--- src/rtl/gpu_isa_pkg.sv ---
// Shared ISA definitions: default field widths, opcode map and opcode classes
// used by the decode stage and anything else that needs to interpret opcodes.
package gpu_isa_pkg;

  localparam int OPC_W  = 4;
  localparam int REG_W  = 4;
  localparam int DATA_W = 16;

  // Opcodes are held at a fixed generous width so the map is independent of OPC_W.
  localparam int OPC_MAX_W = 16;

  localparam logic [OPC_MAX_W-1:0] OP_NOP  = 16'h0;
  localparam logic [OPC_MAX_W-1:0] OP_ADD  = 16'h1;
  localparam logic [OPC_MAX_W-1:0] OP_SUB  = 16'h2;
  localparam logic [OPC_MAX_W-1:0] OP_MUL  = 16'h3;
  localparam logic [OPC_MAX_W-1:0] OP_AND  = 16'h4;
  localparam logic [OPC_MAX_W-1:0] OP_OR   = 16'h5;
  localparam logic [OPC_MAX_W-1:0] OP_XOR  = 16'h6;
  localparam logic [OPC_MAX_W-1:0] OP_LDI  = 16'h7;
  localparam logic [OPC_MAX_W-1:0] OP_ADDI = 16'h8;
  localparam logic [OPC_MAX_W-1:0] OP_LD   = 16'h9;
  localparam logic [OPC_MAX_W-1:0] OP_ST   = 16'hA;

  typedef enum logic [2:0] {
    CLS_NOP,
    CLS_REG,
    CLS_IMM_ZX,
    CLS_IMM_SX,
    CLS_STORE,
    CLS_ILLEGAL
  } op_class_e;

  function automatic op_class_e classify_op(input logic [OPC_MAX_W-1:0] op);
    op_class_e cls;
    case (op)
      OP_NOP:                                       cls = CLS_NOP;
      OP_ADD, OP_SUB, OP_MUL, OP_AND, OP_OR, OP_XOR: cls = CLS_REG;
      OP_LDI, OP_LD:                                cls = CLS_IMM_ZX;
      OP_ADDI:                                      cls = CLS_IMM_SX;
      OP_ST:                                        cls = CLS_STORE;
      default:                                      cls = CLS_ILLEGAL;
    endcase
    return cls;
  endfunction

endpackage

--- src/rtl/instr_field_decode.sv ---
// Combinational instruction slicer: positional field extraction, opcode
// classification and immediate extension. Zero latency, no flow control.
module instr_field_decode #(
  parameter int OPC_W   = gpu_isa_pkg::OPC_W,
  parameter int REG_W   = gpu_isa_pkg::REG_W,
  parameter int INSTR_W = OPC_W + 3*REG_W,
  parameter int IMM_W   = 2*REG_W,
  parameter int DATA_W  = gpu_isa_pkg::DATA_W
) (
  input  logic [INSTR_W-1:0] instr,
  output logic [OPC_W-1:0]   opcode,
  output logic [REG_W-1:0]   dest,
  output logic [REG_W-1:0]   src1,
  output logic [REG_W-1:0]   src2,
  output logic [DATA_W-1:0]  imm,
  output logic               is_imm,
  output logic               wr_en,
  output logic               illegal
);
  import gpu_isa_pkg::*;

  op_class_e        cls;
  logic [IMM_W-1:0] imm_raw;

  assign opcode  = instr[INSTR_W-1 -: OPC_W];
  assign dest    = instr[INSTR_W-OPC_W-1 -: REG_W];
  assign src1    = instr[2*REG_W-1 -: REG_W];
  assign src2    = instr[REG_W-1:0];
  assign imm_raw = instr[IMM_W-1:0];
  assign cls     = classify_op(OPC_MAX_W'(opcode));

  always_comb begin
    is_imm  = 1'b0;
    wr_en   = 1'b0;
    illegal = 1'b0;
    imm     = DATA_W'(imm_raw);
    case (cls)
      CLS_REG:    wr_en = 1'b1;
      CLS_IMM_ZX: begin is_imm = 1'b1; wr_en = 1'b1; end
      CLS_IMM_SX: begin
        is_imm = 1'b1;
        wr_en  = 1'b1;
        imm    = DATA_W'($signed(imm_raw));
      end
      CLS_STORE:  is_imm = 1'b1;
      CLS_ILLEGAL: illegal = 1'b1;
      default: ;
    endcase
  end

endmodule

--- src/rtl/instr_decode_stage.sv ---
// Registered decode stage with 2-entry skid buffer: 1-cycle latency, full throughput.
// in_ready is registered (!skid_valid); outputs hold while out_valid && !out_ready.
module instr_decode_stage #(
  parameter int OPC_W   = gpu_isa_pkg::OPC_W,
  parameter int REG_W   = gpu_isa_pkg::REG_W,
  parameter int INSTR_W = OPC_W + 3*REG_W,
  parameter int IMM_W   = 2*REG_W,
  parameter int DATA_W  = gpu_isa_pkg::DATA_W,
  parameter int CNT_W   = 16
) (
  input  logic               clk,
  input  logic               rst,
  input  logic               flush,
  input  logic               in_valid,
  output logic               in_ready,
  input  logic [INSTR_W-1:0] in_instr,
  output logic               out_valid,
  input  logic               out_ready,
  output logic [OPC_W-1:0]   out_opcode,
  output logic [REG_W-1:0]   out_dest,
  output logic [REG_W-1:0]   out_src1,
  output logic [REG_W-1:0]   out_src2,
  output logic [DATA_W-1:0]  out_imm,
  output logic               out_is_imm,
  output logic               out_wr_en,
  output logic               out_illegal,
  output logic [CNT_W-1:0]   illegal_cnt
);
  import gpu_isa_pkg::*;

  typedef struct packed {
    logic [OPC_W-1:0]  opcode;
    logic [REG_W-1:0]  dest;
    logic [REG_W-1:0]  src1;
    logic [REG_W-1:0]  src2;
    logic [DATA_W-1:0] imm;
    logic              is_imm;
    logic              wr_en;
    logic              illegal;
  } dec_t;

  dec_t dec, main_q, skid_q;
  logic main_valid, skid_valid;
  logic accept, xfer;

  instr_field_decode #(
    .OPC_W(OPC_W), .REG_W(REG_W), .INSTR_W(INSTR_W), .IMM_W(IMM_W), .DATA_W(DATA_W)
  ) u_field_decode (
    .instr   (in_instr),
    .opcode  (dec.opcode),
    .dest    (dec.dest),
    .src1    (dec.src1),
    .src2    (dec.src2),
    .imm     (dec.imm),
    .is_imm  (dec.is_imm),
    .wr_en   (dec.wr_en),
    .illegal (dec.illegal)
  );

  assign accept = in_valid && in_ready;
  assign xfer   = main_valid && out_ready;

  always_ff @(posedge clk or posedge rst) begin
    if (rst) begin
      main_valid  <= 1'b0;
      skid_valid  <= 1'b0;
      main_q      <= '0;
      skid_q      <= '0;
      in_ready    <= 1'b1;
      illegal_cnt <= '0;
    end else if (flush) begin
      main_valid <= 1'b0;
      skid_valid <= 1'b0;
      in_ready   <= 1'b1;
    end else begin
      if (xfer) begin
        // Retiring main is refilled from skid first so ordering is preserved.
        if (skid_valid) begin
          main_q     <= skid_q;
          skid_valid <= 1'b0;
          in_ready   <= 1'b1;
        end else if (accept) begin
          main_q <= dec;
        end else begin
          main_valid <= 1'b0;
        end
      end else if (accept) begin
        if (main_valid) begin
          skid_q     <= dec;
          skid_valid <= 1'b1;
          in_ready   <= 1'b0;
        end else begin
          main_q     <= dec;
          main_valid <= 1'b1;
        end
      end
      if (xfer && main_q.illegal && (illegal_cnt != {CNT_W{1'b1}}))
        illegal_cnt <= illegal_cnt + 1'b1;
    end
  end

  assign out_valid   = main_valid;
  assign out_opcode  = main_q.opcode;
  assign out_dest    = main_q.dest;
  assign out_src1    = main_q.src1;
  assign out_src2    = main_q.src2;
  assign out_imm     = main_q.imm;
  assign out_is_imm  = main_q.is_imm;
  assign out_wr_en   = main_q.wr_en;
  assign out_illegal = main_q.illegal;

endmodule

--- config.mk ---
export PLATFORM = ihp-sg13g2
export DESIGN_NAME = instr_decode_stage
export DESIGN_NICKNAME = d
export VERILOG_FILES = /design/src/rtl/gpu_isa_pkg.sv /design/src/rtl/instr_field_decode.sv /design/src/rtl/instr_decode_stage.sv
export SDC_FILE = /design/constraint.sdc
export NUM_CORES = 1
export LEC_CHECK = 0
export BUFFER_PORTS_ARGS = -buffer_cell sg13g2_buf_1
export CAP_MARGIN = 20
export CELL_PAD_IN_SITES_DETAIL_PLACEMENT = 1
export CELL_PAD_IN_SITES_GLOBAL_PLACEMENT = 1
export CORE_MARGIN = 35
export CORE_UTILIZATION = 44
export CTS_CLUSTER_SIZE = 4
export DETAILED_ROUTE_END_ITERATION = 7
export PLACE_DENSITY = 0.79
export REMOVE_ABC_BUFFERS = 1
export SLEW_MARGIN = 20
export SYNTH_ARGS = -nofsm -noshare
export SYNTH_HDL_FRONTEND = slang
export SYNTH_SLANG_ARGS = --single-unit
--- constraint.sdc ---
create_clock -name clk -period 1.96 [get_ports clk]
set_input_delay 0.196 -clock clk [delete_from_list [all_inputs] [get_ports clk]]
set_output_delay 0.196 -clock clk [all_outputs]
set_load 0.005 [all_outputs]
==> impl_metrics.yaml, run 1 <==
final_layout:
  register_area_sq_um: 2890
  fin_area_sq_um: 6020
  drive_gt1_share_pct: 8.050
  nNetsFinal: 341
  antenna_cells: 0
  syn2layout_area_growth_pct: 16.79
  fill_cells: 679
  multi_input_area_sq_um: 1994
  fin_util_pct: 54.62
pwr:
  clkPwrFrac_pct: 29.3
  ir_worst_vdd_mv: 4.735
  p_int_mw: 2.712
  switchingPower_uw: 594.2
  power_mw: 3.306
  p_comb_share_pct: 10.1
  power_leakage_nw: 323.7
  power_density_nw_per_um2: 549.2
  pwr-share-seq_pct: 60.6
  power_switching_share_pct: 17.97
yosys:
  postSynthCellCount: 233
  synth-seq-cells: 59
  netlist_area_sq_um: 5155
  synth_seq_area_share_pct: 56.07
  syn_avg_cell_area_sq_um: 22.12
  ys_types: 29
  yosysWarnings: 1
global_route:
  grt_most_used_layer: "Metal2"
  gr-usage-metal4_pct: 0
  grt_pass1_wl_um: 16410
  grt_max_degree: 17
  grt_usage_pct: 4.799
  grtUsagemetal3_pct: 7.963
  antenna_found_initial: 0
  overflow: 0
  grt_pass1_vias: 2229
  gr-usage-metal2_pct: 11.60
floorplanning:
  die_y_um: 178.2
  die-area_sq_um: 31770
  dieWidth_um: 178.2
  start_util_pct: 46.77
  core_area_sq_um: 11020
  tap_cells: 0
  ioPinCount: 74
  rows: 27
critical_path:
  cp.required_ps: 2170
  path_buf_inv: 2
  slowest_delay_ps: 520
  cp_max_fo: 8
  crit_path_cell_trace: "inv_2 > nand2_1 > a221oi_1 > buf_2 > mux2_1"
  crit_family: "compound AO/OA/AOI/OAI gates"
  cp-end-kind: "flop"
  reg2reg_slack_ps: 490
  cpMaxStageDelayCell: "a221oi_1"
  worstPathArrival_ps: 1670
  crit_type: "flop to flop"
  crit_path_start_kind: "flop"
sta:
  tightest_slew_ps: 610.1
  finalSetupTns_ps: 0
  drv_fanout: 1
  drv_slew: 0
  fin_skew_ps: 5.503
  hold_slack_ps: 73.72
  fmax_mhz: 682.0
  slew_headroom_pct: 75.67
  fin_crit_sh_pct: 74.81
  rsz0062_at_grt: "no"
  fin_crit_ps: 1466
  hold_viol_final: 0
  setup_viol: 0
clocking:
  clockBufferDepth: 2
  insertion_delay_ps: 330
  postCtsSetupBuffers: 0
  numCtsBuffers: 17
  cts_root_buffer: "buf_4"
  h-tree-depth: 4
  cts_resized: 0
  hold_buffers: 0
  cts_tree: "done"
  cts_sinks: 59
  clk_pin_slew_ps: 30
routing:
  routedLengthmetal2_um: 5844
  firstDrtPassIters: 4
  wl_metal3_um: 5088
  drt.antenna.violating_nets: 0
  vias: 1974
  wirelength_um: 10960
  drtIter0Drc: 50
  wl_metal4_um: 29
  wl_per_cell_um: 33.94
  vias_per_cell: 6.111
  drc: 0
outcome:
  status: "complete, but fails checks"
  violations: "fanout limit"
place:
  numPortBuffers: 73
  placed_area_sq_um: 5601
  routabilityCongestion: 0.5554
  dpl.hpwl_um: 8555
flow_run:
  max-cap-violations: 0
min_path:
  hp-class: "input pin to flop"
-- worst register-to-register path, stage by stage, from the launching register on --
cell and delay, ps:
dfrbpq_1 210, inv_2 50, nand2_1 80, a221oi_1 520
buf_2 300, mux2_1 200
-- sequential cells by signal, summed over array words and instances (netlist names) --
register,flops
in_ready,1
out_is_imm,1
illegal_cnt,16
out_illegal,1
out_src1,3
skid_valid,1
out_valid,1
out_opcode,4
out_wr_en,1
out_src2,3
skid_q,20
out_dest,4
out_imm,3
-- final cells by class --
cell class | count | share of cell area, %
Inverter | 7 | 0.6630
Multi-Input combinational cell | 143 | 33.12
Clock buffer | 17 | 6.510
Timing Repair Buffer | 92 | 11.24
Clock inverter | 5 | 0.4521
Sequential cell | 59 | 48.01
-- metrics by stage --
stage	instances	worst slack [ps]
4_1_cts	323	487.9
2_1_floorplan	209	164.9
5_1_grt	323	409.7
6_report	323	493.7
3_5_place_dp	301	447.9
3_3_place_gp	301	504.8
-- power by group through the flow --
stage | registers [mW] | logic, mW | clock network (mW)
after CTS | 2.01 | 0.352 | 0.986
after floorplan | 2.01 | 0.178 | 0
after global routing | 2.03 | 0.377 | 1.03
after global placement | 2.01 | 0.337 | 0
after detailed placement | 2.02 | 0.347 | 0
final | 2.00 | 0.333 | 0.969
-- synth_stat cells --
cell type,n,share of area [%]
and2_1,2,0.35
and4_1,1,0.28
nor3_1,3,0.53
a221oi_1,2,0.56
nor4_1,1,0.21
or2_1,2,0.35
nand3_1,10,1.8
xnor2_1,6,1.7
nor4_2,2,0.84
buf_2,4,0.70
buf_8,3,1.4
inv_2,1,0.14
mux2_1,65,23
a22oi_1,1,0.21
a21oi_1,9,1.6
o21ai_1,3,0.53
nor2b_1,2,0.35
or4_1,2,0.56
nand2b_1,2,0.35
nand2_1,9,1.3
nor2_1,6,0.84
and3_1,2,0.49
nor3_2,2,0.63
nand4_1,7,1.5
nand2_2,2,0.42
buf_1,17,2.4
a21o_1,2,0.49
inv_1,6,0.63
dfrbpq_1,59,56
-- worst paths after layout --
kind | startpoint | end | cells after the start
max in group asynchronous | rst | out_src1[0] | 4
min in group asynchronous | rst | skid_q[31] | 2
hold reg to reg | illegal_cnt[8] | illegal_cnt[8] | 1
hold / removal | in_instr[11] | skid_q[30] | 2
setup / recovery | in_ready | out_dest[2] | 5
setup reg to reg | in_ready | out_dest[2] | 5
-- cells in the final DEF (no fill, tap or decap), types with 2 or more instances in the layout --
master,Yosys,layout
buf_1,17,90
mux2_1,65,65
dfrbpq_1,59,59
buf_8,3,16
inv_1,6,11
nand3_1,10,10
nand2_1,9,9
a21oi_1,9,9
nand4_1,7,7
nor2_1,6,6
xnor2_1,6,6
nor3_1,3,3
o21ai_1,3,3
nand2_2,2,2
a221oi_1,2,2
or2_1,2,2
nor2b_1,2,2
and3_1,2,2
nand2b_1,2,2
nor4_2,2,2
or4_1,2,2
nor3_2,2,2
a21o_1,2,2
and2_1,2,2
buf_4,0,2
-- cells by family after synthesis --
family / Yosys count / synth area share, %
buffers and inverters: 31 / 5.245
AOI/OAI and AO/OA: 17 / 3.378
muxes: 65 / 22.88
DFF: 59 / 56.07
xor gates and xnor gates: 6 / 1.690
and+or+nand+nor: 55 / 10.74
-- routing by layer --
layer	vias to the layer above	share of wire (%)
Metal1	1049	-
Metal2	916	53
Metal3	9	46
Metal4	0	0.26
Metal5	-	0
(Power assumes the default switching activity.)
==> inputs of run 2 (changes only) <==
--- a/config.mk
+++ b/config.mk
@@ -10,10 +10,10 @@
 export CELL_PAD_IN_SITES_DETAIL_PLACEMENT = 1
 export CELL_PAD_IN_SITES_GLOBAL_PLACEMENT = 1
 export CORE_MARGIN = 35
-export CORE_UTILIZATION = 44
+export CORE_UTILIZATION = 40
 export CTS_CLUSTER_SIZE = 4
 export DETAILED_ROUTE_END_ITERATION = 7
-export PLACE_DENSITY = 0.79
+export PLACE_DENSITY = 0.76
 export REMOVE_ABC_BUFFERS = 1
 export SLEW_MARGIN = 20
 export SYNTH_ARGS = -nofsm -noshare
==> constraint.sdc (replaced) <==
create_clock -name clk -period 1.2 [get_ports clk]
set_input_delay 0.12 -clock clk [delete_from_list [all_inputs] [get_ports clk]]
set_output_delay 0.12 -clock clk [all_outputs]
set_load 0.005 [all_outputs]
==> run 2 against run 1 <==
Compared with the run above: maximum frequency grew 31%; cell count is 9.0% higher; highest routed layer unchanged; critical path depth decreased by 1; critical endpoint is now out_imm[7]; utilization fell by 2.8 points; sequential cell count stayed put; power increased by 65%; the flow still finishes with violations (fanout limit).
==> impl_metrics.yaml, run 2 (synthesized netlist as in run 1, its figures left out) <==
final_layout:
  final_common_cell: "buf_1"
  regMostFlops: "skid_q"
  drive_gt1_share_pct: 11.36
  largest_reg_flops: 20
  top_regs: "skid_q (20), illegal_cnt (16)"
  syn2layout_area_growth_pct: 24.71
  fin_util_pct: 51.77
  instances_no_fill: 352
  layout_common_cells: "buf_1 (93), mux2_1 (65), dfrbpq_1 (59)"
  nNetsFinal: 370
  fill_cells: 793
  antenna_cells: 0
critical_path:
  worstPathArrival_ps: 1330
  crit_path_start_kind: "flop"
  crit_type: "flop to flop"
  reg2reg_slack_ps: 80
  cp-end-kind: "flop"
  cp.required_ps: 1410
  cp_max_fo: 8
floorplanning:
  ioPinCount: 74
  die-area_sq_um: 33680
  die_y_um: 183.5
  rows: 29
  tap_cells: 0
  start_util_pct: 41.51
  core_area_sq_um: 12420
  dieWidth_um: 183.5
min_path:
  hp-class: "input pin to flop"
sta:
  tightest_slew_ps: 327.9
  slew_headroom_pct: 86.92
  hold_viol_final: 0
  rsz0062_at_grt: "no"
  setup_viol: 0
  hold_slack_ps: 15.66
  fin_ws_ps: 77.75
  fin_skew_ps: 4.325
  drv_fanout: 1
  fin_crit_ps: 1122
  drv_slew: 0
  fin_crit_sh_pct: 93.52
  fmax_mhz: 891.1
clocking:
  clk_pin_slew_ps: 30
  clockBufferDepth: 2
  cts_sinks: 59
  cts_root_buffer: "buf_4"
  insertion_delay_ps: 330
  numCtsBuffers: 17
  h-tree-depth: 4
  cts_tree: "done"
routing:
  wirelength_um: 11640
  vias: 2085
  firstDrtPassIters: 4
  drt.antenna.violating_nets: 0
  vias_per_cell: 5.923
  wl_per_cell_um: 33.06
  drc: 0
  drtIter0Drc: 46
global_route:
  grt_max_degree: 17
  grt_pass1_wl_um: 17230
  overflow: 0
  grt_pass1_vias: 2285
  antenna_found_initial: 0
  grt_usage_pct: 4.666
place:
  dpl.hpwl_um: 9137
  routabilityCongestion: 0.5247
  dp_slack_ps: 11.29
  dp_cells: 313
  numPortBuffers: 73
pwr:
  power_leakage_nw: 385.7
  power_density_nw_per_um2: 848.6
  ir_worst_vdd_mv: 6.812
outcome:
  status: "complete, but fails checks"
  violations: "fanout limit"
flow_run:
  max-cap-violations: 0
run 2: cell types whose count changed in the layout (fill, tap and decap cells not counted):
cell,delta
dlygate4sd3_1,+12
buf_4,+1
buf_8,+4
buf_2,+9
buf_1,+3
run 2: path summary, 6_finish.rpt:
kind                                     start             end  cells past startpoint
worst min-delay path               in_instr[6]      skid_q[25]                      2
worst max-delay path                 out_valid      out_imm[7]                      4
worst min register to register  illegal_cnt[8]  illegal_cnt[8]                      1
worst max register to register       out_valid      out_imm[7]                      4
min in group asynchronous                  rst  illegal_cnt[7]                      2
max in group asynchronous                  rst       out_valid                      5
run 2: layout make-up:
type                            instances  area (sq um)  share of cell area (%)
Clock buffer                           17         391.9                   6.097
Clock inverter                          5         27.22                  0.4234
Inverter                                7         39.92                  0.6209
Multi-Input combinational cell        143          1994                   31.02
Sequential cell                        59          2890                   44.96
Timing Repair Buffer                  121          1085                   16.88
run 2: report_power, final:
group          switching [mW]  total, mW  internal [mW]
logic                   0.281      0.625          0.344
registers               0.138       3.25           3.12
clock network           0.562       1.58           1.01
run 2: what timing repair did:
action / CTS / global route
gates resized for setup: 0 / 1
hold endpoints to repair: 11 / 3
setup buffers: 0 / 5
hold buffers: 9 / 3
endpoints found under the setup margin: 0 / 22
run 2: metrics by stage:
stage / total power [mW] / TNS, ps / instance area (sq um)
floorplan: 3.566 / -24380 / 4924
global placement: 3.868 / 0 / 5761
detailed placement: 3.903 / 0 / 5761
CTS: 5.508 / 0 / 6327
global route: 5.674 / 0 / 6428
finish: 5.455 / 0 / 6428
run 2: layer usage:
metal   wire length, um  share of wire, %  track usage (%)  vias up
Metal5                0                 0                0        -
Metal4               15              0.13                0        0
Metal3             4960                43            7.057        8
Metal2             6660                57            12.13      973
Metal1                -                 -                -     1104
run 2: worst max-delay path: stages (launching register included):
cell	delay (ps)
dfrbpq_1	260
nand2_2	90
a221oi_1	230
buf_2	230
mux2_1	200
==> inputs of run 3 (changes only) <==
--- a/config.mk
+++ b/config.mk
@@ -8,9 +8,9 @@
 export BUFFER_PORTS_ARGS = -buffer_cell sg13g2_buf_1
 export CAP_MARGIN = 20
 export CELL_PAD_IN_SITES_DETAIL_PLACEMENT = 1
-export CELL_PAD_IN_SITES_GLOBAL_PLACEMENT = 1
+export CELL_PAD_IN_SITES_GLOBAL_PLACEMENT = 2
 export CORE_MARGIN = 35
-export CORE_UTILIZATION = 40
+export CORE_UTILIZATION = 34
 export CTS_CLUSTER_SIZE = 4
 export DETAILED_ROUTE_END_ITERATION = 7
 export PLACE_DENSITY = 0.76
==> run 3 against run 2 <==
Compared with the run above: the run still ends with fanout limit unresolved; register-to-register slack improved by 20 ps; first-iteration DRC count grew 15%; maximum frequency rose by 1.4%; power about the same; sequential share of layout area barely moved; wire length is 1.2% lower; utilization fell by 7.2 points; critical path depth did not move; setup slack gained 15 ps; clock-buffer cell count unchanged; cell count is 0.57% higher; clock skew shrank 1.4 ps; critical endpoint is now out_src1[2]; largest cell class unchanged; largest power group unchanged; highest routed layer unchanged.
==> impl_metrics.yaml, run 3 (synthesized netlist as in run 1, its figures left out) <==
sta:
  setup_viol: 0
  fmax_mhz: 903.5
  finalSetupTns_ps: 0
  tightest_slew_ps: 244.2
  hold_slack_ps: 27.98
  fin_ws_ps: 93.21
  drv_slew: 0
  fin_crit_sh_pct: 92.23
  slew_headroom_pct: 90.26
  fin_skew_ps: 2.931
  rsz0062_at_grt: "no"
  fin_crit_ps: 1107
  drv_fanout: 1
  hold_viol_final: 0
critical_path:
  slowest_delay_ps: 250
  cp.required_ps: 1410
  cp_max_fo: 8
  crit_path_cell_trace: "nand2_2 > a221oi_1 > buf_2 > mux2_1"
  crit_path_start_kind: "flop"
  r2r_cells: 4
  worstPathArrival_ps: 1320
  cpMaxStageDelayCell: "dfrbpq_1"
  crit_type: "flop to flop"
  cp-end-kind: "flop"
floorplanning:
  die_y_um: 193.1
  tap_cells: 0
  dieWidth_um: 193.1
  start_util_pct: 35.80
  rows: 31
  ioPinCount: 74
  core_area_sq_um: 14400
  die-area_sq_um: 37300
final_layout:
  layout_common_cells: "buf_1 (99), mux2_1 (65), dfrbpq_1 (59)"
  antenna_cells: 0
  fin_area_sq_um: 6423
  instances_no_fill: 354
  final_common_cell: "buf_1"
  top_regs: "skid_q (20), illegal_cnt (16)"
  regMostFlops: "skid_q"
  fin_util_pct: 44.61
  syn2layout_area_growth_pct: 24.60
  largest_reg_flops: 20
  nNetsFinal: 372
  drive_gt1_share_pct: 9.887
pwr:
  power_leakage_nw: 511.1
  p_int_mw: 4.476
  switchingPower_uw: 983.3
  p_comb_share_pct: 11.3
  pwr-share-seq_pct: 59.7
  power_density_nw_per_um2: 850.0
  ir_worst_vdd_mv: 7.127
  power_mw: 5.460
  power_switching_share_pct: 18.01
  clkPwrFrac_pct: 29.0
clocking:
  insertion_delay_ps: 330
  cts_tree: "done"
  clockBufferDepth: 2
  cts_root_buffer: "buf_4"
  h-tree-depth: 4
  clk_pin_slew_ps: 30
  cts_sinks: 59
  numCtsBuffers: 17
  cts_resized: 0
global_route:
  grtUsagemetal3_pct: 7.310
  overflow: 0
  grt_usage_pct: 4.244
  grt_most_used_layer: "Metal2"
  gr-usage-metal4_pct: 0
  antenna_found_initial: 0
  grt_max_degree: 17
  grt_pass1_vias: 2303
  grt_pass1_wl_um: 17050
  gr-usage-metal2_pct: 9.919
routing:
  wirelength_um: 11500
  vias: 2029
  drtIter0Drc: 53
  firstDrtPassIters: 4
  wl_per_cell_um: 32.48
  drt.antenna.violating_nets: 0
  drc: 0
  vias_per_cell: 5.732
flow_run:
  max-cap-violations: 0
place:
  numPortBuffers: 73
  placed_area_sq_um: 5784
  dp_slack_ps: 29.08
  dpl.hpwl_um: 9008
  routabilityCongestion: 0.5346
  dp_cells: 318
min_path:
  hp-class: "input pin to flop"
  min_path_cells: 3
outcome:
  status: "complete, but fails checks"
  violations: "fanout limit"
-- run 3: worst max-delay path, delay by kind of cell, from the launching register on --
| family | cells | cell delay, ps |
|---|---|---|
| AO/OA/AOI/OAI | 1 | 230 |
| multiplexers | 1 | 190 |
| flip-flops | 1 | 250 |
| buffers and inverters | 1 | 220 |
| AND/OR/NAND/NOR | 1 | 90 |
-- run 3: cell type report --
type / count / area [sq um]
timing repair buffer: 123 / 1080
inverter: 7 / 39.92
sequential: 59 / 2890
multi-input combinational: 143 / 1994
fill: 946 / 7976
clock buffer: 17 / 391.9
clock inverter: 5 / 27.22
-- run 3: power groups by stage --
stage	logic, mW	clock network, mW	registers, mW
detailed placement	0.617	0	3.28
global route	0.696	1.69	3.29
CTS	0.641	1.62	3.27
floorplan	0.291	0	3.28
finish	0.615	1.59	3.26
global placement	0.597	0	3.28
-- run 3: final timing paths --
path / from / end / slack (ps)
worst max-delay path: out_valid / out_src1[2] / 90
worst min-delay path: in_valid / out_valid / 30
worst max register to register: out_valid / out_src1[2] / 90
worst min register to register: illegal_cnt[8] / illegal_cnt[8] / 300
max in group asynchronous: rst / illegal_cnt[14] / 740
min in group asynchronous: rst / skid_q[23] / 150
-- run 3: routing by layer --
| layer | vias to the layer above | routed length (um) |
|---|---|---|
| Metal5 | - | 0 |
| Metal3 | 16 | 5379 |
| Metal1 | 1106 | - |
| Metal2 | 907 | 6085 |
| Metal4 | 0 | 32 |
-- run 3: timing repair --
item	CTS	global route
endpoints found under the hold margin	14	1
hold buffers	12	1
setup endpoints to repair	0	1
setup buffers	0	1
